**src/rtl/dbg_pkg.sv**
```systemverilog
// Shared definitions for the core-side debug step controller.
//   dbg_state_e : controller state (HALT, STEP, SCAN, RUN)
//   NUM_REGS    : architectural registers mirrored in the snapshot
//   REG_AW      : register-file address width
//   XLEN_DEF    : default data/PC width
package dbg_pkg;

    localparam int unsigned XLEN_DEF = 32;
    localparam int unsigned NUM_REGS = 32;
    localparam int unsigned REG_AW   = 5;

    typedef enum logic [1:0] {
        HALT = 2'd0,
        STEP = 2'd1,
        SCAN = 2'd2,
        RUN  = 2'd3
    } dbg_state_e;

endpackage

```
**src/rtl/dbg_edge_sync.sv**
```systemverilog
// Synchronises the asynchronous step-request level into the core clock
// domain and reports its rising edges.
//   i_clk   : clock
//   i_rst_n : synchronous active-low reset
//   i_level : raw step-request level
//   o_rise  : one-cycle pulse on each synchronised rising edge
module dbg_edge_sync #(
    parameter int unsigned SYNC_STAGES = 2
) (
    input  logic i_clk,
    input  logic i_rst_n,
    input  logic i_level,
    output logic o_rise
);

    logic [SYNC_STAGES-1:0] r_sync;
    logic                   r_prev;

    always_ff @(posedge i_clk) begin
        if (!i_rst_n) begin
            r_sync <= '0;
            r_prev <= 1'b0;
        end else begin
            r_sync <= {r_sync[SYNC_STAGES-2:0], i_level};
            r_prev <= r_sync[SYNC_STAGES-1];
        end
    end

    assign o_rise = r_sync[SYNC_STAGES-1] & ~r_prev;

endmodule

```
**src/rtl/dbg_step_ctrl.sv**
```systemverilog
// Core-side end of the JTAG debug link. Converts step requests into core
// clock-enable bursts, free-runs the core on request, and while the core is
// halted scans x1..x31 through a spare register-file read port into a stable
// snapshot together with the PC.
//   dbg_clk_clk       : clock
//   dbg_reset_reset_n : synchronous active-low reset
//   dbg_clock_export  : step request level, each rising edge = one step
//   dbg_run_i         : 1 = free-run, 0 = halt/step mode
//   core_pc_i         : current core PC
//   rf_rdata_i        : spare read-port data (RF_LAT cycles after address)
//   rf_raddr_o        : spare read-port address (0 outside a scan)
//   core_ce_o         : core clock enable
//   dbg_pc_export     : snapshot PC
//   dbg_regs_export   : snapshot x0..x31, xN at [N*XLEN +: XLEN], x0 = 0
//   dbg_snap_valid_o  : snapshot complete and consistent
//   dbg_step_cnt_o    : steps issued since reset (wraps)
//   dbg_step_drop_o   : sticky, a step request was dropped
module dbg_step_ctrl
    import dbg_pkg::*;
#(
    parameter int unsigned XLEN        = XLEN_DEF,
    parameter int unsigned SYNC_STAGES = 2,
    parameter int unsigned STEP_CYCLES = 1,
    parameter int unsigned RF_LAT      = 1
) (
    input  logic                     dbg_clk_clk,
    input  logic                     dbg_reset_reset_n,
    input  logic                     dbg_clock_export,
    input  logic                     dbg_run_i,
    input  logic [XLEN-1:0]          core_pc_i,
    input  logic [XLEN-1:0]          rf_rdata_i,
    output logic [REG_AW-1:0]        rf_raddr_o,
    output logic                     core_ce_o,
    output logic [XLEN-1:0]          dbg_pc_export,
    output logic [NUM_REGS*XLEN-1:0] dbg_regs_export,
    output logic                     dbg_snap_valid_o,
    output logic [31:0]              dbg_step_cnt_o,
    output logic                     dbg_step_drop_o
);

    localparam logic [5:0] STEP_LAST = 6'(STEP_CYCLES - 1);
    localparam logic [5:0] ADDR_LAST = 6'(NUM_REGS - 2);
    localparam logic [5:0] RD_FIRST  = 6'(RF_LAT);
    localparam logic [5:0] SCAN_LAST = 6'(NUM_REGS - 2 + RF_LAT);

    dbg_state_e      r_state;
    logic [5:0]      r_cnt;
    logic            r_pending;
    logic            r_drop;
    logic            r_valid;
    logic [31:0]     r_step_cnt;
    logic [XLEN-1:0] r_pc;
    logic [XLEN-1:0] r_regs [1:NUM_REGS-1];

    logic              w_rise;
    logic [REG_AW-1:0] w_wr_idx;

    dbg_edge_sync #(
        .SYNC_STAGES (SYNC_STAGES)
    ) u_sync (
        .i_clk   (dbg_clk_clk),
        .i_rst_n (dbg_reset_reset_n),
        .i_level (dbg_clock_export),
        .o_rise  (w_rise)
    );

    // Data returning in scan cycle k belongs to the address issued at k-RF_LAT.
    assign w_wr_idx = r_cnt[REG_AW-1:0] + REG_AW'(1) - REG_AW'(RF_LAT);

    always_ff @(posedge dbg_clk_clk) begin
        if (!dbg_reset_reset_n) begin
            r_state    <= SCAN;
            r_cnt      <= '0;
            r_pending  <= 1'b0;
            r_drop     <= 1'b0;
            r_valid    <= 1'b0;
            r_step_cnt <= '0;
            r_pc       <= '0;
            for (int unsigned n = 1; n < NUM_REGS; n++) r_regs[n] <= '0;
        end else begin
            case (r_state)
                HALT: begin
                    if (dbg_run_i) begin
                        r_state <= RUN;
                    end else if (w_rise || r_pending) begin
                        r_state    <= STEP;
                        r_cnt      <= '0;
                        r_pending  <= r_pending & w_rise;
                        r_step_cnt <= r_step_cnt + 32'd1;
                        r_valid    <= 1'b0;
                    end
                end
                STEP: begin
                    if (w_rise) begin
                        if (r_pending) r_drop <= 1'b1;
                        else           r_pending <= 1'b1;
                    end
                    if (r_cnt == STEP_LAST) begin
                        r_state <= SCAN;
                        r_cnt   <= '0;
                    end else begin
                        r_cnt <= r_cnt + 6'd1;
                    end
                end
                SCAN: begin
                    if (r_cnt == '0)      r_pc <= core_pc_i;
                    if (r_cnt >= RD_FIRST) r_regs[w_wr_idx] <= rf_rdata_i;
                    // A queued step is taken straight from the last scan cycle,
                    // so the core never idles in HALT between back-to-back steps.
                    if (r_cnt == SCAN_LAST && !dbg_run_i && (r_pending || w_rise)) begin
                        r_state    <= STEP;
                        r_cnt      <= '0;
                        r_pending  <= r_pending & w_rise;
                        r_step_cnt <= r_step_cnt + 32'd1;
                    end else begin
                        if (w_rise) begin
                            if (r_pending) r_drop <= 1'b1;
                            else           r_pending <= 1'b1;
                        end
                        if (r_cnt == SCAN_LAST) begin
                            r_state <= HALT;
                            r_valid <= 1'b1;
                        end else begin
                            r_cnt <= r_cnt + 6'd1;
                        end
                    end
                end
                RUN: begin
                    r_valid <= 1'b0;
                    if (!dbg_run_i) begin
                        r_state <= SCAN;
                        r_cnt   <= '0;
                    end
                end
                default: r_state <= SCAN;
            endcase
        end
    end

    assign core_ce_o  = (r_state == STEP) || (r_state == RUN);
    assign rf_raddr_o = (r_state == SCAN && r_cnt <= ADDR_LAST) ?
                        r_cnt[REG_AW-1:0] + REG_AW'(1) : '0;

    always_comb begin
        dbg_regs_export = '0;
        for (int unsigned n = 1; n < NUM_REGS; n++)
            dbg_regs_export[n*XLEN +: XLEN] = r_regs[n];
    end

    assign dbg_pc_export    = r_pc;
    assign dbg_snap_valid_o = r_valid;
    assign dbg_step_cnt_o   = r_step_cnt;
    assign dbg_step_drop_o  = r_drop;

endmodule
```
**config.mk**
```make
export PLATFORM = ihp-sg13g2
export DESIGN_NAME = dbg_step_ctrl
export DESIGN_NICKNAME = d
export VERILOG_FILES = /design/src/rtl/dbg_pkg.sv /design/src/rtl/dbg_edge_sync.sv /design/src/rtl/dbg_step_ctrl.sv
export SDC_FILE = /design/constraint.sdc
export NUM_CORES = 1
export LEC_CHECK = 0
export BUFFER_PORTS_ARGS = -buffer_cell sg13g2_buf_2
export CAP_MARGIN = 20
export CORE_MARGIN = 20
export CORE_UTILIZATION = 45
export DETAILED_ROUTE_END_ITERATION = 8
export PLACE_DENSITY = 0.7
export SLEW_MARGIN = 10
export SYNTH_ARGS = -nofsm -noshare
export SYNTH_HDL_FRONTEND = slang
export SYNTH_SLANG_ARGS = --single-unit
```
**constraint.sdc**
```tcl
create_clock -name dbg_clk_clk -period 1.9 [get_ports dbg_clk_clk]
set_input_delay 0.19 -clock dbg_clk_clk [delete_from_list [all_inputs] [get_ports dbg_clk_clk]]
set_output_delay 0.19 -clock dbg_clk_clk [all_outputs]
set_load 0.01 [all_outputs]
```
**ihp-sg13g2_excerpts/config.mk**
```make
# From ihp-sg13g2/config.mk (excerpt)
# A value set with ?= is a default, which the design's own settings replace.
export DONT_USE_CELLS += \
sg13g2_lgcp_1 \
sg13g2_sighold \
sg13g2_slgcp_1 \
sg13g2_dfrbp_2
export MIN_ROUTING_LAYER    ?= Metal2
export MAX_ROUTING_LAYER    ?= Metal5
```
**ihp-sg13g2_excerpts/tech.lef**
```lef
# From ihp-sg13g2/lef/sg13g2_tech.lef (excerpt)
LAYER Metal2
  TYPE ROUTING ;
  DIRECTION VERTICAL ;
  PITCH 0.48 ;
  WIDTH 0.20 ;
END Metal2
LAYER Metal3
  TYPE ROUTING ;
  DIRECTION HORIZONTAL ;
  PITCH 0.42 ;
  WIDTH 0.20 ;
END Metal3
LAYER Metal4
  TYPE ROUTING ;
  DIRECTION VERTICAL ;
  PITCH 0.48 ;
  WIDTH 0.20 ;
END Metal4
LAYER Metal5
  TYPE ROUTING ;
  DIRECTION HORIZONTAL ;
  PITCH 0.42 ;
  WIDTH 0.20 ;
END Metal5
# From ihp-sg13g2/lef/sg13g2_stdcell.lef (excerpt)
SITE CoreSite
  CLASS CORE ;
  SIZE 0.48 BY 3.78 ;
END CoreSite
```
**ihp-sg13g2_excerpts/setRC.tcl**
```tcl
# From ihp-sg13g2/setRC.tcl (excerpt)
# Resistance in kohm and capacitance in pF, per um of wire. Final timing uses extracted values instead.
set_layer_rc -layer Metal2 -resistance 2.53519E-03 -capacitance 1.69121E-04
set_layer_rc -layer Metal3 -resistance 1.54329E-03 -capacitance 1.82832E-04
set_layer_rc -layer Metal4 -resistance 6.31424E-04 -capacitance 1.66454E-04
set_layer_rc -layer Metal5 -resistance 6.84051E-04 -capacitance 8.57431E-05
set_wire_rc -signal -resistance 2.07259E-03 -capacitance 1.73072E-04
set_wire_rc -clock -resistance 2.48603E-03 -capacitance 1.44812E-04
```
**ihp-sg13g2_excerpts/cells.lib**
```liberty
/* Excerpt of the cell library that the flow read, with its values unchanged. Cells: for some kinds
   of gate, the type with the most instances after synthesis of run 1. It also covers part of the
   worst setup path after synthesis of run 1. Delay tables are given for some arcs of that path, cut
   to the rows and columns near its slews and loads. Where several tables fit an arc's edges, the
   slowest sets its delay; tables that set no delay on this path are left out. Other cells,
   attributes and tables are omitted. */
/* ihp-sg13g2/lib/sg13g2_stdcell_typ_1p20V_25C.lib */
library (sg13g2_stdcell_typ_1p20V_25C) {
  delay_model : table_lookup;
  capacitive_load_unit (1,pf);
  leakage_power_unit : "1pW";
  time_unit : "1ns";
  voltage_unit : "1V";
  input_threshold_pct_fall : 50;
  input_threshold_pct_rise : 50;
  nom_temperature : 25;
  nom_voltage : 1.2;
  output_threshold_pct_fall : 50;
  output_threshold_pct_rise : 50;
  slew_lower_threshold_pct_fall : 20;
  slew_lower_threshold_pct_rise : 20;
  slew_upper_threshold_pct_fall : 80;
  slew_upper_threshold_pct_rise : 80;
  operating_conditions (sg13g2_stdcell_typ_1p20V_25C) {
    process : 1;
    temperature : 25;
    voltage : 1.2;
  }
  lu_table_template (TIMING_DELAY_7x7ds1) {
    variable_1 : input_net_transition;
    variable_2 : total_output_net_capacitance;
  }
  cell (sg13g2_buf_1) {
    area : 7.2576;
    cell_leakage_power : 110.317;
    pin (X) {
      direction : "output";
      function : "A";
      max_capacitance : 0.3;
    }
    pin (A) {
      direction : "input";
      capacitance : 0.00226339;
      rise_capacitance : 0.00229273;
      fall_capacitance : 0.00223405;
    }
  }
  cell (sg13g2_buf_4) {
    area : 14.5152;
    pin (X) {
      direction : "output";
      function : "A";
      max_capacitance : 1.2;
      timing () {
        related_pin : "A";
        timing_sense : positive_unate;
        timing_type : combinational;
        cell_fall (TIMING_DELAY_7x7ds1) {
          index_1 ("0.0186, 0.0966, 0.174");
          index_2 ("0.001, 0.0936");
          values ( \
            "0.0624446, 0.126646", \
            "0.0998451, 0.165055", \
            "0.124525, 0.191821" \
          );
        }
      }
    }
    pin (A) {
      direction : "input";
      capacitance : 0.00370215;
      rise_capacitance : 0.0038592;
      fall_capacitance : 0.00354511;
    }
  }
  cell (sg13g2_dfrbpq_1) {
    area : 48.9888;
    cell_leakage_power : 510.516;
    pin (Q) {
      direction : "output";
      function : "IQ";
      max_capacitance : 0.3;
      timing () {
        related_pin : "CLK";
        timing_sense : non_unate;
        timing_type : rising_edge;
        cell_rise (TIMING_DELAY_7x7ds1) {
          index_1 ("0.0186, 0.0966, 0.174");
          index_2 ("0.001, 0.0234");
          values ( \
            "0.156312, 0.221556", \
            "0.193883, 0.259702", \
            "0.219552, 0.28525" \
          );
        }
      }
    }
    pin (CLK) {
      direction : "input";
      capacitance : 0.00276968;
      rise_capacitance : 0.00296935;
      fall_capacitance : 0.00253673;
    }
    pin (D) {
      direction : "input";
      capacitance : 0.00141962;
      rise_capacitance : 0.00140953;
      fall_capacitance : 0.00142972;
    }
    pin (RESET_B) {
      direction : "input";
      capacitance : 0.00508666;
      rise_capacitance : 0.00509659;
      fall_capacitance : 0.00507838;
    }
    ff (IQ,IQN) {
      clear : "RESET_B'";
      clocked_on : "CLK";
      next_state : "D";
    }
  }
  cell (sg13g2_mux2_1) {
    area : 18.144;
    pin (X) {
      direction : "output";
      function : "(!S*A0)+(S*A1)";
      max_capacitance : 0.3;
      timing () {
        related_pin : "S";
        timing_sense : negative_unate;
        timing_type : combinational;
        when : "(A0 * !A1)";
        cell_fall (TIMING_DELAY_7x7ds1) {
          index_1 ("0.0186, 0.0966");
          index_2 ("0.001, 0.0234, 0.039");
          values ( \
            "0.138607, 0.204684, 0.240811", \
            "0.171992, 0.237997, 0.274246" \
          );
        }
      }
    }
    pin (A0) {
      direction : "input";
      capacitance : 0.00278055;
      rise_capacitance : 0.00282301;
      fall_capacitance : 0.00273808;
    }
    pin (A1) {
      direction : "input";
      capacitance : 0.00288461;
      rise_capacitance : 0.0029269;
      fall_capacitance : 0.00284232;
    }
    pin (S) {
      direction : "input";
      capacitance : 0.00505031;
      rise_capacitance : 0.00509659;
      fall_capacitance : 0.00500403;
    }
  }
  cell (sg13g2_nand2_1) {
    area : 7.2576;
    cell_leakage_power : 81.2456;
    pin (Y) {
      direction : "output";
      function : "!(A*B)";
      max_capacitance : 0.3;
    }
    pin (A) {
      direction : "input";
      capacitance : 0.00288593;
      rise_capacitance : 0.00292764;
      fall_capacitance : 0.00284422;
    }
    pin (B) {
      direction : "input";
      capacitance : 0.00297812;
      rise_capacitance : 0.00309603;
      fall_capacitance : 0.0028602;
    }
  }
  cell (sg13g2_nand4_1) {
    area : 10.8864;
    pin (Y) {
      direction : "output";
      function : "!(A*B*C*D)";
      max_capacitance : 0.3;
      timing () {
        related_pin : "B";
        timing_sense : negative_unate;
        timing_type : combinational;
        cell_fall (TIMING_DELAY_7x7ds1) {
          index_1 ("0.0186, 0.0966, 0.174");
          index_2 ("0.001, 0.0234, 0.039");
          values ( \
            "0.0712232, 0.249198, 0.371532", \
            "0.0971045, 0.281225, 0.404159", \
            "0.115536, 0.311595, 0.435433" \
          );
        }
      }
    }
    pin (A) {
      direction : "input";
      capacitance : 0.00287103;
      rise_capacitance : 0.00290247;
      fall_capacitance : 0.00283958;
    }
    pin (B) {
      direction : "input";
      capacitance : 0.00301034;
      rise_capacitance : 0.00310698;
      fall_capacitance : 0.00291369;
    }
    pin (C) {
      direction : "input";
      capacitance : 0.00302907;
      rise_capacitance : 0.00313842;
      fall_capacitance : 0.00291972;
    }
    pin (D) {
      direction : "input";
      capacitance : 0.00299934;
      rise_capacitance : 0.00312127;
      fall_capacitance : 0.00287742;
    }
  }
  cell (sg13g2_nor3_2) {
    area : 16.3296;
    pin (Y) {
      direction : "output";
      function : "!(A+B+C)";
      max_capacitance : 0.6;
      timing () {
        related_pin : "C";
        timing_sense : negative_unate;
        timing_type : combinational;
        cell_rise (TIMING_DELAY_7x7ds1) {
          index_1 ("0.0186, 0.0966");
          index_2 ("0.001, 0.0468");
          values ( \
            "0.0462979, 0.253526", \
            "0.0695274, 0.282839" \
          );
        }
      }
    }
    pin (A) {
      direction : "input";
      capacitance : 0.00575969;
      rise_capacitance : 0.00569391;
      fall_capacitance : 0.00582547;
    }
    pin (B) {
      direction : "input";
      capacitance : 0.0057518;
      rise_capacitance : 0.00575015;
      fall_capacitance : 0.00575344;
    }
    pin (C) {
      direction : "input";
      capacitance : 0.00557185;
      rise_capacitance : 0.00574315;
      fall_capacitance : 0.00540054;
    }
  }
  cell (sg13g2_o21ai_1) {
    area : 9.072;
    cell_leakage_power : 126.64;
    pin (Y) {
      direction : "output";
      function : "!((A1+A2)*B1)";
      max_capacitance : 0.3;
    }
    pin (A1) {
      direction : "input";
      capacitance : 0.00337155;
      rise_capacitance : 0.00346418;
      fall_capacitance : 0.00327892;
    }
    pin (A2) {
      direction : "input";
      capacitance : 0.0033406;
      rise_capacitance : 0.00352754;
      fall_capacitance : 0.00315366;
    }
    pin (B1) {
      direction : "input";
      capacitance : 0.00320963;
      rise_capacitance : 0.00329962;
      fall_capacitance : 0.00311964;
    }
  }
}
```
**Cells and area after synthesis of run 1, for the excerpt's cell types**

Instances and area:

| cell type | count | area (um^2) |
|---|---|---|
| nand2_1 | 2,036 | 14,776.5 |
| dfrbpq_1 | 1,070 | 52,418.0 |
| o21ai_1 | 1,020 | 9,253.4 |
| buf_1 | 283 | 2,053.9 |
| buf_4 | 65 | 943.5 |
| nand4_1 | 21 | 228.6 |
| mux2_1 | 3 | 54.4 |
| nor3_2 | 3 | 49.0 |
| types not in the excerpt (29) | 470 | 6,384.7 |
| all cells | 4,971 | 86,162.1 |

**Worst setup path after synthesis of run 1, arc by arc**

Ideal clock, no wire load.

- Path type: register to register
- Launch clock arrival: 0.0000 ns

Arc by arc:

| cell type | timing arc | edges | input transition (ns) | fanout | load capacitance (pF) | arc delay (ns) | output arrival (ns) |
|---|---|---|---|---|---|---|---|
| dfrbpq_1 | CLK to Q | rise to rise | 0.0000 | 2 | 0.0199 | 0.2023 | 0.2023 |
| buf_16 | A to X | rise to rise | 0.0897 | 10 | 0.0311 | 0.0963 | 0.2986 |
| nand4_1 | B to Y | rise to fall | 0.0250 | 1 | 0.0036 | 0.0936 | 0.3922 |
| buf_4 | A to X | fall to fall | 0.0804 | 4 | 0.0147 | 0.1017 | 0.4939 |
| o21ai_1 | A1 to Y | fall to rise | 0.0284 | 1 | 0.0087 | 0.1245 | 0.6185 |
| buf_8 | A to X | rise to rise | 0.1237 | 10 | 0.0296 | 0.1137 | 0.7322 |
| nand4_1 | B to Y | rise to fall | 0.0329 | 1 | 0.0036 | 0.0963 | 0.8285 |
| buf_4 | A to X | fall to fall | 0.0808 | 6 | 0.0214 | 0.1066 | 0.9351 |
| nor3_2 | C to Y | fall to rise | 0.0331 | 1 | 0.0051 | 0.0693 | 1.0044 |
| mux2_1 | S to X | rise to fall | 0.0746 | 1 | 0.0014 | 0.1639 | 1.1682 |

- Arrival: 1.1682 ns
- Data required time: 1.7783 ns
- Setup slack: 0.6100 ns

==> results.json, run 1 <==
{
  "status": "complete, but fails checks",
  "violations": "max-fanout violations",
  "metal3_length_um": 118000,
  "fin_crit_sh_pct": 95.5,
  "final_area_um2": 114000,
  "tap-cell-count": 0,
  "setup_viol": 0,
  "cts_root_buf": "buf_16",
  "worst_slew_pin_slew_ns": 0.403,
  "placed_cells": 7412,
  "grt_pass1_wl_um": 361000,
  "grt.overflow.total": 0,
  "fill_cells": 9805,
  "cpPeakStageDelay_ns": 0.38,
  "rsz0062_at_grt": "no",
  "critPathMaxFanout": 8,
  "drc": 0,
  "gp_congestion": 0.641,
  "total_power_mw": 54.3,
  "holdWs_ns": 0.0768,
  "track_usage_pct": 14.3,
  "worstSetupPathType": "primary input to flip-flop",
  "cts_setup_buffers": 0,
  "critPathRequiredTime_ns": 2.18,
  "cp-start-kind": "primary input",
  "drv_slew": 0,
  "area_growth_pct": 31.8,
  "crit_chain": "dlygate4sd3_1, buf_2, inv_1, or4_1, nor2_1, buf_8, buf_1, nand2_1, o21ai_1",
  "worstPathArrival_ns": 2.10,
  "htreeDepth": 5,
  "synth_area_um2": 86200,
  "avgSynthCellArea_um2": 17.3,
  "fin_cells": 7665,
  "dp_hpwl_um": 212000,
  "synth.distinct_cells": 37,
  "leakagePower_nw": 5510,
  "ys_warn_count": 1,
  "worstSetupEndpointType": "flip-flop",
  "totalWireLength_um": 262000,
  "fmax_mhz": 551,
  "numCtsBuffers": 183,
  "setup_tns_ns": 0,
  "ant_nets": 0,
  "route.metal4.wl_um": 15700,
  "grt_max_degree": 17,
  "period_needed_ns": 1.81,
  "dieArea_um2": 228000,
  "cts_tree": "built",
  "hp-class": "primary input to flip-flop",
  "start_util_pct": 45.3,
  "final_core_util_pct": 59.8,
  "clk_pin_slew_ns": 0.02,
  "ys_ff_latch": 1070,
  "num_io_pins": 1164,
  "placementRows": 115,
  "cts_buffer_depth": 4,
  "placed_area_um2": 104000,
  "hold-path-cell-count": 3,
  "first_pass_iters": 5,
  "maxCapViolations": 0,
  "antenna_found_initial": 4,
  "grt_pass1_vias": 40853,
  "peakVddDrop_mv": 18.7,
  "cts_sinks": 1070,
  "drive_gt1_share_pct": 19.3,
  "drt-initial-drc-count": 2869,
  "die_w_um": 478,
  "vias_per_cell": 5.56,
  "wl_per_cell_um": 34.2,
  "layout_setup_ws_ns": 0.0864,
  "port-buffer-count": 1131,
  "place_ws_ns": 0.0749,
  "power_density_nw_per_um2": 478,
  "report.final.hold_viol_count": 0,
  "drt-metal2-wl_um": 128000,
  "vias": 42588,
  "ys.flop_type": "dfrbpq_1",
  "crit_slowest_cell": "dlygate4sd3_1",
  "die_h_um": 478,
  "drv_fanout": 3,
  "nets": 7715,
  "relSlewSlack_pct": 83.9,
  "syn_inst": 4971,
  "clk_latency_ns": 0.42,
  "ys_seq_area_share_pct": 60.8,
  "reg2reg_depth": 6,
  "coreArea_um2": 190000,
  "finalClockSkew_ns": 0.0169
}
==> area by class of cell <==
class                   count  area, um^2  share of cell area (%)
clock buffers             189        8570                    7.55
flip-flops and latches   1070       52400                    46.1
tie cells                1102        8000                    7.04
multi-input cells        3333       26800                    23.6
repair buffers           1943       17700                    15.5
clock inverters             1        7.26                 0.00639
inverters                  14        76.2                  0.0671
diodes                     13        70.8                  0.0623
==> worst max-delay path: cells and delay by family <==
kind | cells | cell delay (ns)
buf+inv | 5 | 1.02
compound gates | 1 | 0.06
simple gates | 3 | 0.82
==> registers in the layout, indices dropped and copies added, names as in the netlist, 2 cells and up <==
name            cells
r_state             2
dbg_step_cnt_o     32
r_cnt               6
u_sync.r_sync       2
r_regs            992
dbg_pc_export      32
==> cells by family after synthesis <==
family          after synthesis  synth area share [%]
simple gates               2228                  19.3
flops                      1070                  60.8
other cells                   2                0.0168
mux                           3                0.0632
compound gates             1088                  11.5
buf+inv                     566                  8.05
xor+xnor                     14                 0.236
==> synth_stat cells (4+ instances only) <==
library cell	n	area, um^2
nand3_1	45	408
a21oi_1	60	544
buf_8	136	3210
nand4_1	21	229
buf_1	283	2050
nand2_1	2036	14800
a22oi_1	4	43.4
dfrbpq_1	1070	52400
buf_4	65	943
nor2_1	58	421
or3_1	16	203
xnor2_1	11	160
nand3b_1	4	50.8
inv_1	14	76.2
and3_1	4	50.8
o21ai_1	1020	9250
buf_2	67	608
nand2b_1	5	45.4
and2_1	17	154
and4_1	5	72.6
==> report_power, final <==
part	switching (mW)	internal (mW)	total [mW]
clock	7.15	14.5	21.6
combinational	1.29	0.441	1.74
sequential	0.107	30.8	30.9
total	8.55	45.7	54.3
==> layer usage <==
| layer | vias to the layer above | part of all wire [%] | GRT usage (%) |
|---|---|---|---|
| Metal1 | 21111 | - | - |
| Metal4 | 14 | 6.0 | 0.958 |
| Metal3 | 1562 | 45 | 23.2 |
| Metal2 | 19901 | 49 | 33.9 |
| Metal5 | - | 0.14 | 0.0591 |
==> final timing paths <==
check                                                  from                               to  slack [ns]
worst max-delay path                      dbg_reset_reset_n     r_regs[16][21]$_SDFFCE_PN0P_        0.09
worst max register to register        r_cnt[3]$_SDFFE_PN0P_  dbg_step_cnt_o[13]$_SDFFE_PN0P_        0.16
worst min-delay path                         rf_rdata_i[17]     r_regs[14][17]$_SDFFCE_PN0P_        0.08
worst min register to register  u_sync.r_sync[0]$_SDFF_PN0_      u_sync.r_sync[1]$_SDFF_PN0_        0.27
==> cells in the final DEF (no fill, tap or decap), types with 4 or more instances in the layout <==
cell type	instances
buf_1	618
a21oi_1	60
and2_1	17
tiehi	1070
nor2_1	55
tielo	32
antennanp	13
xnor2_1	11
nand3_1	45
buf_16	189
dlygate4sd3_1	50
nand2_1	2036
dfrbpq_1	1070
o21ai_1	1020
or3_1	16
inv_1	14
and3_1	4
buf_4	21
buf_8	46
nand3b_1	4
nand2b_1	5
buf_2	1208
and4_1	5
a22oi_1	4
nand4_1	21
==> what timing repair did <==
item / CTS / global route
hold buffers: 50 / 0
endpoints found under the setup margin: 0 / 21
endpoints found under the hold margin: 80 / 0
gates resized for setup: 0 / 3
Note: power is estimated with default switching activity, not from simulation.
==> run 2: changes to the inputs <==
--- a/config.mk
+++ b/config.mk
@@ -7,9 +7,9 @@
 export LEC_CHECK = 0
 export BUFFER_PORTS_ARGS = -buffer_cell sg13g2_buf_2
 export CAP_MARGIN = 20
-export CORE_MARGIN = 20
 export CORE_UTILIZATION = 45
 export DETAILED_ROUTE_END_ITERATION = 8
+export GPL_TIMING_DRIVEN = 0
 export PLACE_DENSITY = 0.7
 export SLEW_MARGIN = 10
 export SYNTH_ARGS = -nofsm -noshare
==> results.json, run 2 (same netlist as run 1, synthesis figures left out) <==
{
  "grt_pass1_wl_um": 413000,
  "area_growth_pct": 35.9,
  "setup_tns_ns": 0,
  "route.metal4.wl_um": 21400,
  "first_pass_iters": 5,
  "worstSetupEndpointType": "flip-flop",
  "violations": "max-fanout violations",
  "drv_slew": 0,
  "crit_chain": "buf_8, nor2b_2, buf_8, buf_4, nand4_1, buf_8, nor2_1, buf_8, buf_8, buf_8, buf_1, nand2_1, o21ai_1",
  "cts_sinks": 1070,
  "power_density_nw_per_um2": 468,
  "top_register": "r_regs",
  "cts_root_buf": "buf_16",
  "drc": 0,
  "totalWireLength_um": 308000,
  "drt-initial-drc-count": 3868,
  "start_util_pct": 45.3,
  "dp_hpwl_um": 257000,
  "fill_cells": 9823,
  "setup_viol": 0,
  "largest_reg_flops": 992,
  "cts_buffer_depth": 4,
  "maxCapViolations": 0,
  "relSlewSlack_pct": 82.5,
  "grt.overflow.total": 0,
  "gp_congestion": 0.617,
  "critPathRequiredTime_ns": 2.18,
  "die_h_um": 473,
  "period_needed_ns": 1.83,
  "port-buffer-count": 1098,
  "htreeDepth": 5,
  "place_ws_ns": -0.513,
  "metal3_length_um": 140000,
  "status": "complete, but fails checks",
  "cp-start-kind": "flip-flop",
  "rsz0062_at_grt": "no",
  "clk_pin_slew_ns": 0.03,
  "antenna_found_initial": 4,
  "report.final.hold_viol_count": 0,
  "finalClockSkew_ns": 0.0166,
  "track_usage_pct": 17.1,
  "hp-class": "primary input to flip-flop",
  "drv_fanout": 1,
  "worstPathArrival_ns": 2.11,
  "cts_tree": "built",
  "critPathMaxFanout": 8,
  "wl_per_cell_um": 39.2,
  "die_w_um": 473,
  "dieArea_um2": 223000,
  "fin_crit_sh_pct": 96.2,
  "leakagePower_nw": 5350,
  "crit_slowest_cell": "dfrbpq_1",
  "num_io_pins": 1164,
  "path_common_cell": "buf_8",
  "vias": 45614,
  "coreArea_um2": 190000,
  "drt-metal2-wl_um": 145000,
  "worst_slew_pin_slew_ns": 0.438,
  "final_common_cell": "nand2_1",
  "numCtsBuffers": 183,
  "fmax_mhz": 547,
  "vias_per_cell": 5.81,
  "ant_nets": 0,
  "worstSetupPathType": "flip-flop to flip-flop",
  "layout.cells.most_common_list": "nand2_1 (2032), buf_2 (1260), dfrbpq_1 (1070), tiehi (1070), o21ai_1 (1020)",
  "nets": 7914,
  "grt_max_degree": 17,
  "grt_pass1_vias": 43736,
  "peakVddDrop_mv": 36.0,
  "drive_gt1_share_pct": 21.5,
  "highest_layer": "Metal5",
  "layout_setup_ws_ns": 0.0723,
  "placementRows": 115,
  "clk_latency_ns": 0.42,
  "cpPeakStageDelay_ns": 0.19,
  "tap-cell-count": 0
}
[run 2: cell types whose count changed in the layout (fill, tap and decap cells not counted), moves of 2 or more]
cell           before   now
antennanp          13     5
buf_1             618   620
buf_2            1208  1260
buf_4              21    80
buf_8              46   144
dlygate4sd3_1      50    37
nand2_1          2036  2032
nand2_2             0     4
[run 2: routing by layer]
metal | global-route usage, % | up-vias
Metal5 | 0.123 | -
Metal1 | - | 21568
Metal3 | 28.2 | 2062
Metal4 | 1.59 | 72
Metal2 | 39.7 | 21912
[run 2: metrics by stage]
step / util, % / std cells / instance area, um^2 / hold slack, ns / total power [mW]
6_report: 61.6 / 7856 / 117000 / 0.0885 / 54.8
5_1_grt: 61.6 / 7851 / 117000 / 0.0284 / 55.6
4_1_cts: 61.5 / 7850 / 117000 / 0.00144 / 54.5
3_5_place_dp: 56.5 / 7622 / 107000 / 0.256 / 33.0
3_3_place_gp: 54.8 / 7169 / 104000 / 0.253 / 32.8
2_1_floorplan: - / 6071 / 94100 / 0.249 / 32.0
[run 2: timing repair]
item                       CTS  global route
hold buffers                37             0
setup buffers                1             1
hold endpoints to repair    37             0
gates resized for setup     85            67
setup endpoints to repair  734           747
pin swaps                    1             0
[run 2: power breakdown]
part | switching [mW] | internal, mW | total [mW]
logic | 1.55 | 0.499 | 2.05
clock network | 7.34 | 14.5 | 21.8
registers | 0.0771 | 30.8 | 30.9
total | 8.97 | 45.8 | 54.8
[run 2: layout make-up]
class / instances / area [um^2] / area share [%]
Inverter: 14 / 76.2 / 0.0651
Clock buffer: 189 / 8570 / 7.32
Multi-Input combinational cell: 3333 / 26800 / 22.9
Clock inverter: 1 / 7.26 / 0.00620
Tie cell: 1102 / 8000 / 6.83
Sequential cell: 1070 / 52400 / 44.8
Timing Repair Buffer: 1590 / 14300 / 12.2
Buffer: 552 / 6870 / 5.87
Antenna cell: 5 / 27.2 / 0.0232
[run 2: path summary, 6_finish.rpt]
path         depth (start not counted)  slack (ns)                      endpoint                        start
min                                  3        0.09   r_regs[3][15]$_SDFFCE_PN0P_               rf_rdata_i[15]
max reg2reg                         13        0.07  r_regs[22][10]$_SDFFCE_PN0P_      r_state[1]$_SDFFE_PN1P_
max                                 13        0.07  r_regs[22][10]$_SDFFCE_PN0P_      r_state[1]$_SDFFE_PN1P_
min reg2reg                          1        0.26   u_sync.r_sync[1]$_SDFF_PN0_  u_sync.r_sync[0]$_SDFF_PN0_
[run 2: worst max-delay path: cells and delay by family, from the launching register on]
kind / cells / cell delay, ns
AOI/OAI and AO/OA: 1 / 0.06
buffers and inverters: 8 / 0.96
DFF: 1 / 0.19
and+or+nand+nor: 4 / 0.50
==> run 3: changes to the inputs <==
--- a/config.mk
+++ b/config.mk
@@ -7,10 +7,12 @@
 export LEC_CHECK = 0
 export BUFFER_PORTS_ARGS = -buffer_cell sg13g2_buf_2
 export CAP_MARGIN = 20
+export CORE_ASPECT_RATIO = 1.2
 export CORE_UTILIZATION = 45
 export DETAILED_ROUTE_END_ITERATION = 8
 export GPL_TIMING_DRIVEN = 0
 export PLACE_DENSITY = 0.7
+export SETUP_SLACK_MARGIN = 0.15
 export SLEW_MARGIN = 10
 export SYNTH_ARGS = -nofsm -noshare
 export SYNTH_HDL_FRONTEND = slang
==> results.json, run 3 (same netlist as run 1, synthesis figures left out) <==
{
  "layout_setup_ws_ns": 0.222,
  "num_io_pins": 1164,
  "period_needed_ns": 1.68,
  "leakagePower_nw": 5340,
  "first_pass_iters": 5,
  "fin_crit_sh_pct": 88.3,
  "grt_max_degree": 17,
  "setup_tns_ns": 0,
  "finalClockSkew_ns": 0.0128,
  "nets": 7926,
  "antenna_found_initial": 8,
  "crit_cells": 11,
  "worstPathArrival_ns": 1.97,
  "ff2ff_setup_slack_ns": 0.22,
  "cp-start-kind": "flip-flop",
  "htreeDepth": 5,
  "report.final.hold_viol_count": 0,
  "tap-cell-count": 0,
  "relSlewSlack_pct": 80.0,
  "critPathRequiredTime_ns": 2.19,
  "dieArea_um2": 223000,
  "grt_pass1_vias": 43419,
  "hp-class": "primary input to flip-flop",
  "crit_start": "r_cnt[0]$_SDFFE_PN0P_",
  "drc": 0,
  "coreArea_um2": 190000,
  "crit_chain": "buf_4, buf_2, nand4_1, buf_8, nor2_1, buf_4, buf_4, buf_4, buf_1, nand2_1, o21ai_1",
  "cts_sinks": 1070,
  "highest_layer": "Metal5",
  "track_usage_pct": 17.2,
  "fill_cells": 9605,
  "ant_nets": 0,
  "start_util_pct": 45.4,
  "r2r-start": "r_cnt[0]$_SDFFE_PN0P_",
  "clk_pin_slew_ns": 0.03,
  "metal3_length_um": 133000,
  "layout.cells.most_common_list": "nand2_1 (2030), buf_2 (1286), tiehi (1070)",
  "reg2reg_to": "r_regs[27][3]$_SDFFCE_PN0P_",
  "placed_area_um2": 107000,
  "cts_root_buf": "buf_16",
  "multiInputGateArea_um2": 26900,
  "drt-initial-drc-count": 4201,
  "crit_slowest_cell": "dfrbpq_1",
  "place_ws_ns": -0.503,
  "route.metal4.wl_um": 26000,
  "vias": 46345,
  "critPathMaxFanout": 8,
  "violations": "max-fanout violations",
  "vias_per_cell": 5.89,
  "worst_slew_pin_slew_ns": 0.502,
  "hp-start": "rf_rdata_i[19]",
  "setup_viol": 0,
  "grt_pass1_wl_um": 413000,
  "totalWireLength_um": 308000,
  "peakVddDrop_mv": 37.4,
  "final_common_cell": "nand2_1",
  "numCtsBuffers": 183,
  "worstSetupEndpointType": "flip-flop",
  "seqCellArea_um2": 52400,
  "area_growth_pct": 36.8,
  "grt.overflow.total": 0,
  "gp_congestion": 0.622,
  "holdWs_ns": 0.0799,
  "rsz0062_at_grt": "yes",
  "placementRows": 126,
  "cts_buffer_depth": 4,
  "status": "complete, but fails checks",
  "cts_tree": "built",
  "wl_per_cell_um": 39.2,
  "drive_gt1_share_pct": 22.6,
  "top_register": "r_regs",
  "dp_hpwl_um": 255000,
  "reg2reg_depth": 11,
  "port-buffer-count": 1098,
  "path_common_cell": "buf_4",
  "largest_reg_flops": 992,
  "fmax_mhz": 596,
  "power_density_nw_per_um2": 464,
  "clk_latency_ns": 0.42,
  "n_antenna_cell": 0,
  "worstSetupPathType": "flip-flop to flip-flop",
  "drv_slew": 0,
  "critPathBufInv": 7,
  "die_h_um": 514,
  "cpPeakStageDelay_ns": 0.18,
  "cp-endpoint": "r_regs[27][3]$_SDFFCE_PN0P_",
  "drv_fanout": 1,
  "die_w_um": 434,
  "crit_family": "buffers and inverters",
  "drt-metal2-wl_um": 149000,
  "maxCapViolations": 0,
  "final_area_um2": 118000
}
## run 3: metal layers
layer | vias up | track usage (%)
Metal5 | - | 0.0652
Metal4 | 41 | 1.86
Metal3 | 2454 | 26.4
Metal2 | 22290 | 41.9
Metal1 | 21560 | -
## run 3: layout make-up
cell class | count | share of cell area [%]
inverters | 14 | 0.0647
tie cells | 1102 | 6.79
clock buffers | 189 | 7.27
plain buffers | 552 | 5.90
clock inverters | 1 | 0.00616
multi-input cells | 3333 | 22.8
repair buffers | 1602 | 12.7
flip-flops and latches | 1070 | 44.5
## run 3: worst reg2reg max path, stage delays in order (launching register included)
cell      delay, ns
dfrbpq_1       0.18
buf_4          0.10
buf_2          0.12
nand4_1        0.18
buf_8          0.16
nor2_1         0.09
buf_4          0.12
buf_4          0.15
buf_4          0.12
buf_1          0.17
nand2_1        0.10
o21ai_1        0.07
## run 3: worst min-delay path by stage
stage | end | slack [ns] | cells after the start
2_1_floorplan | u_sync.r_sync[1]$_SDFF_PN0_ | 0.25 | 1
3_3_place_gp | u_sync.r_sync[1]$_SDFF_PN0_ | 0.25 | 1
3_5_place_dp | u_sync.r_sync[1]$_SDFF_PN0_ | 0.26 | 1
4_1_cts | r_regs[3][0]$_SDFFCE_PN0P_ | 0.02 | 3
5_1_grt | r_regs[4][27]$_SDFFCE_PN0P_ | 0.02 | 3
6_report | r_regs[4][19]$_SDFFCE_PN0P_ | 0.08 | 3
## run 3: through the flow
step	power (mW)	cells	util (%)
4_1_cts	54.5	7851	61.7
3_3_place_gp	32.8	7169	54.8
6_report	54.7	7863	62.0
3_5_place_dp	33.0	7622	56.5
2_1_floorplan	32.0	6071	-
5_1_grt	55.6	7863	62.0
## run 3: what timing repair did
action / 4_1_cts / 5_1_grt
pin swaps: 6 / 6
resized for setup: 183 / 132
hold endpoints to repair: 35 / 1
hold buffers: 35 / 1
endpoints found under the setup margin: 921 / 828
setup buffers: 4 / 11
gates cloned: 0 / 0
## run 3: where the power goes
part	switching [mW]	total, mW	internal (mW)
registers	0.0820	30.9	30.8
logic	1.52	2.03	0.510
clock network	7.31	21.8	14.5
total	8.91	54.7	45.8
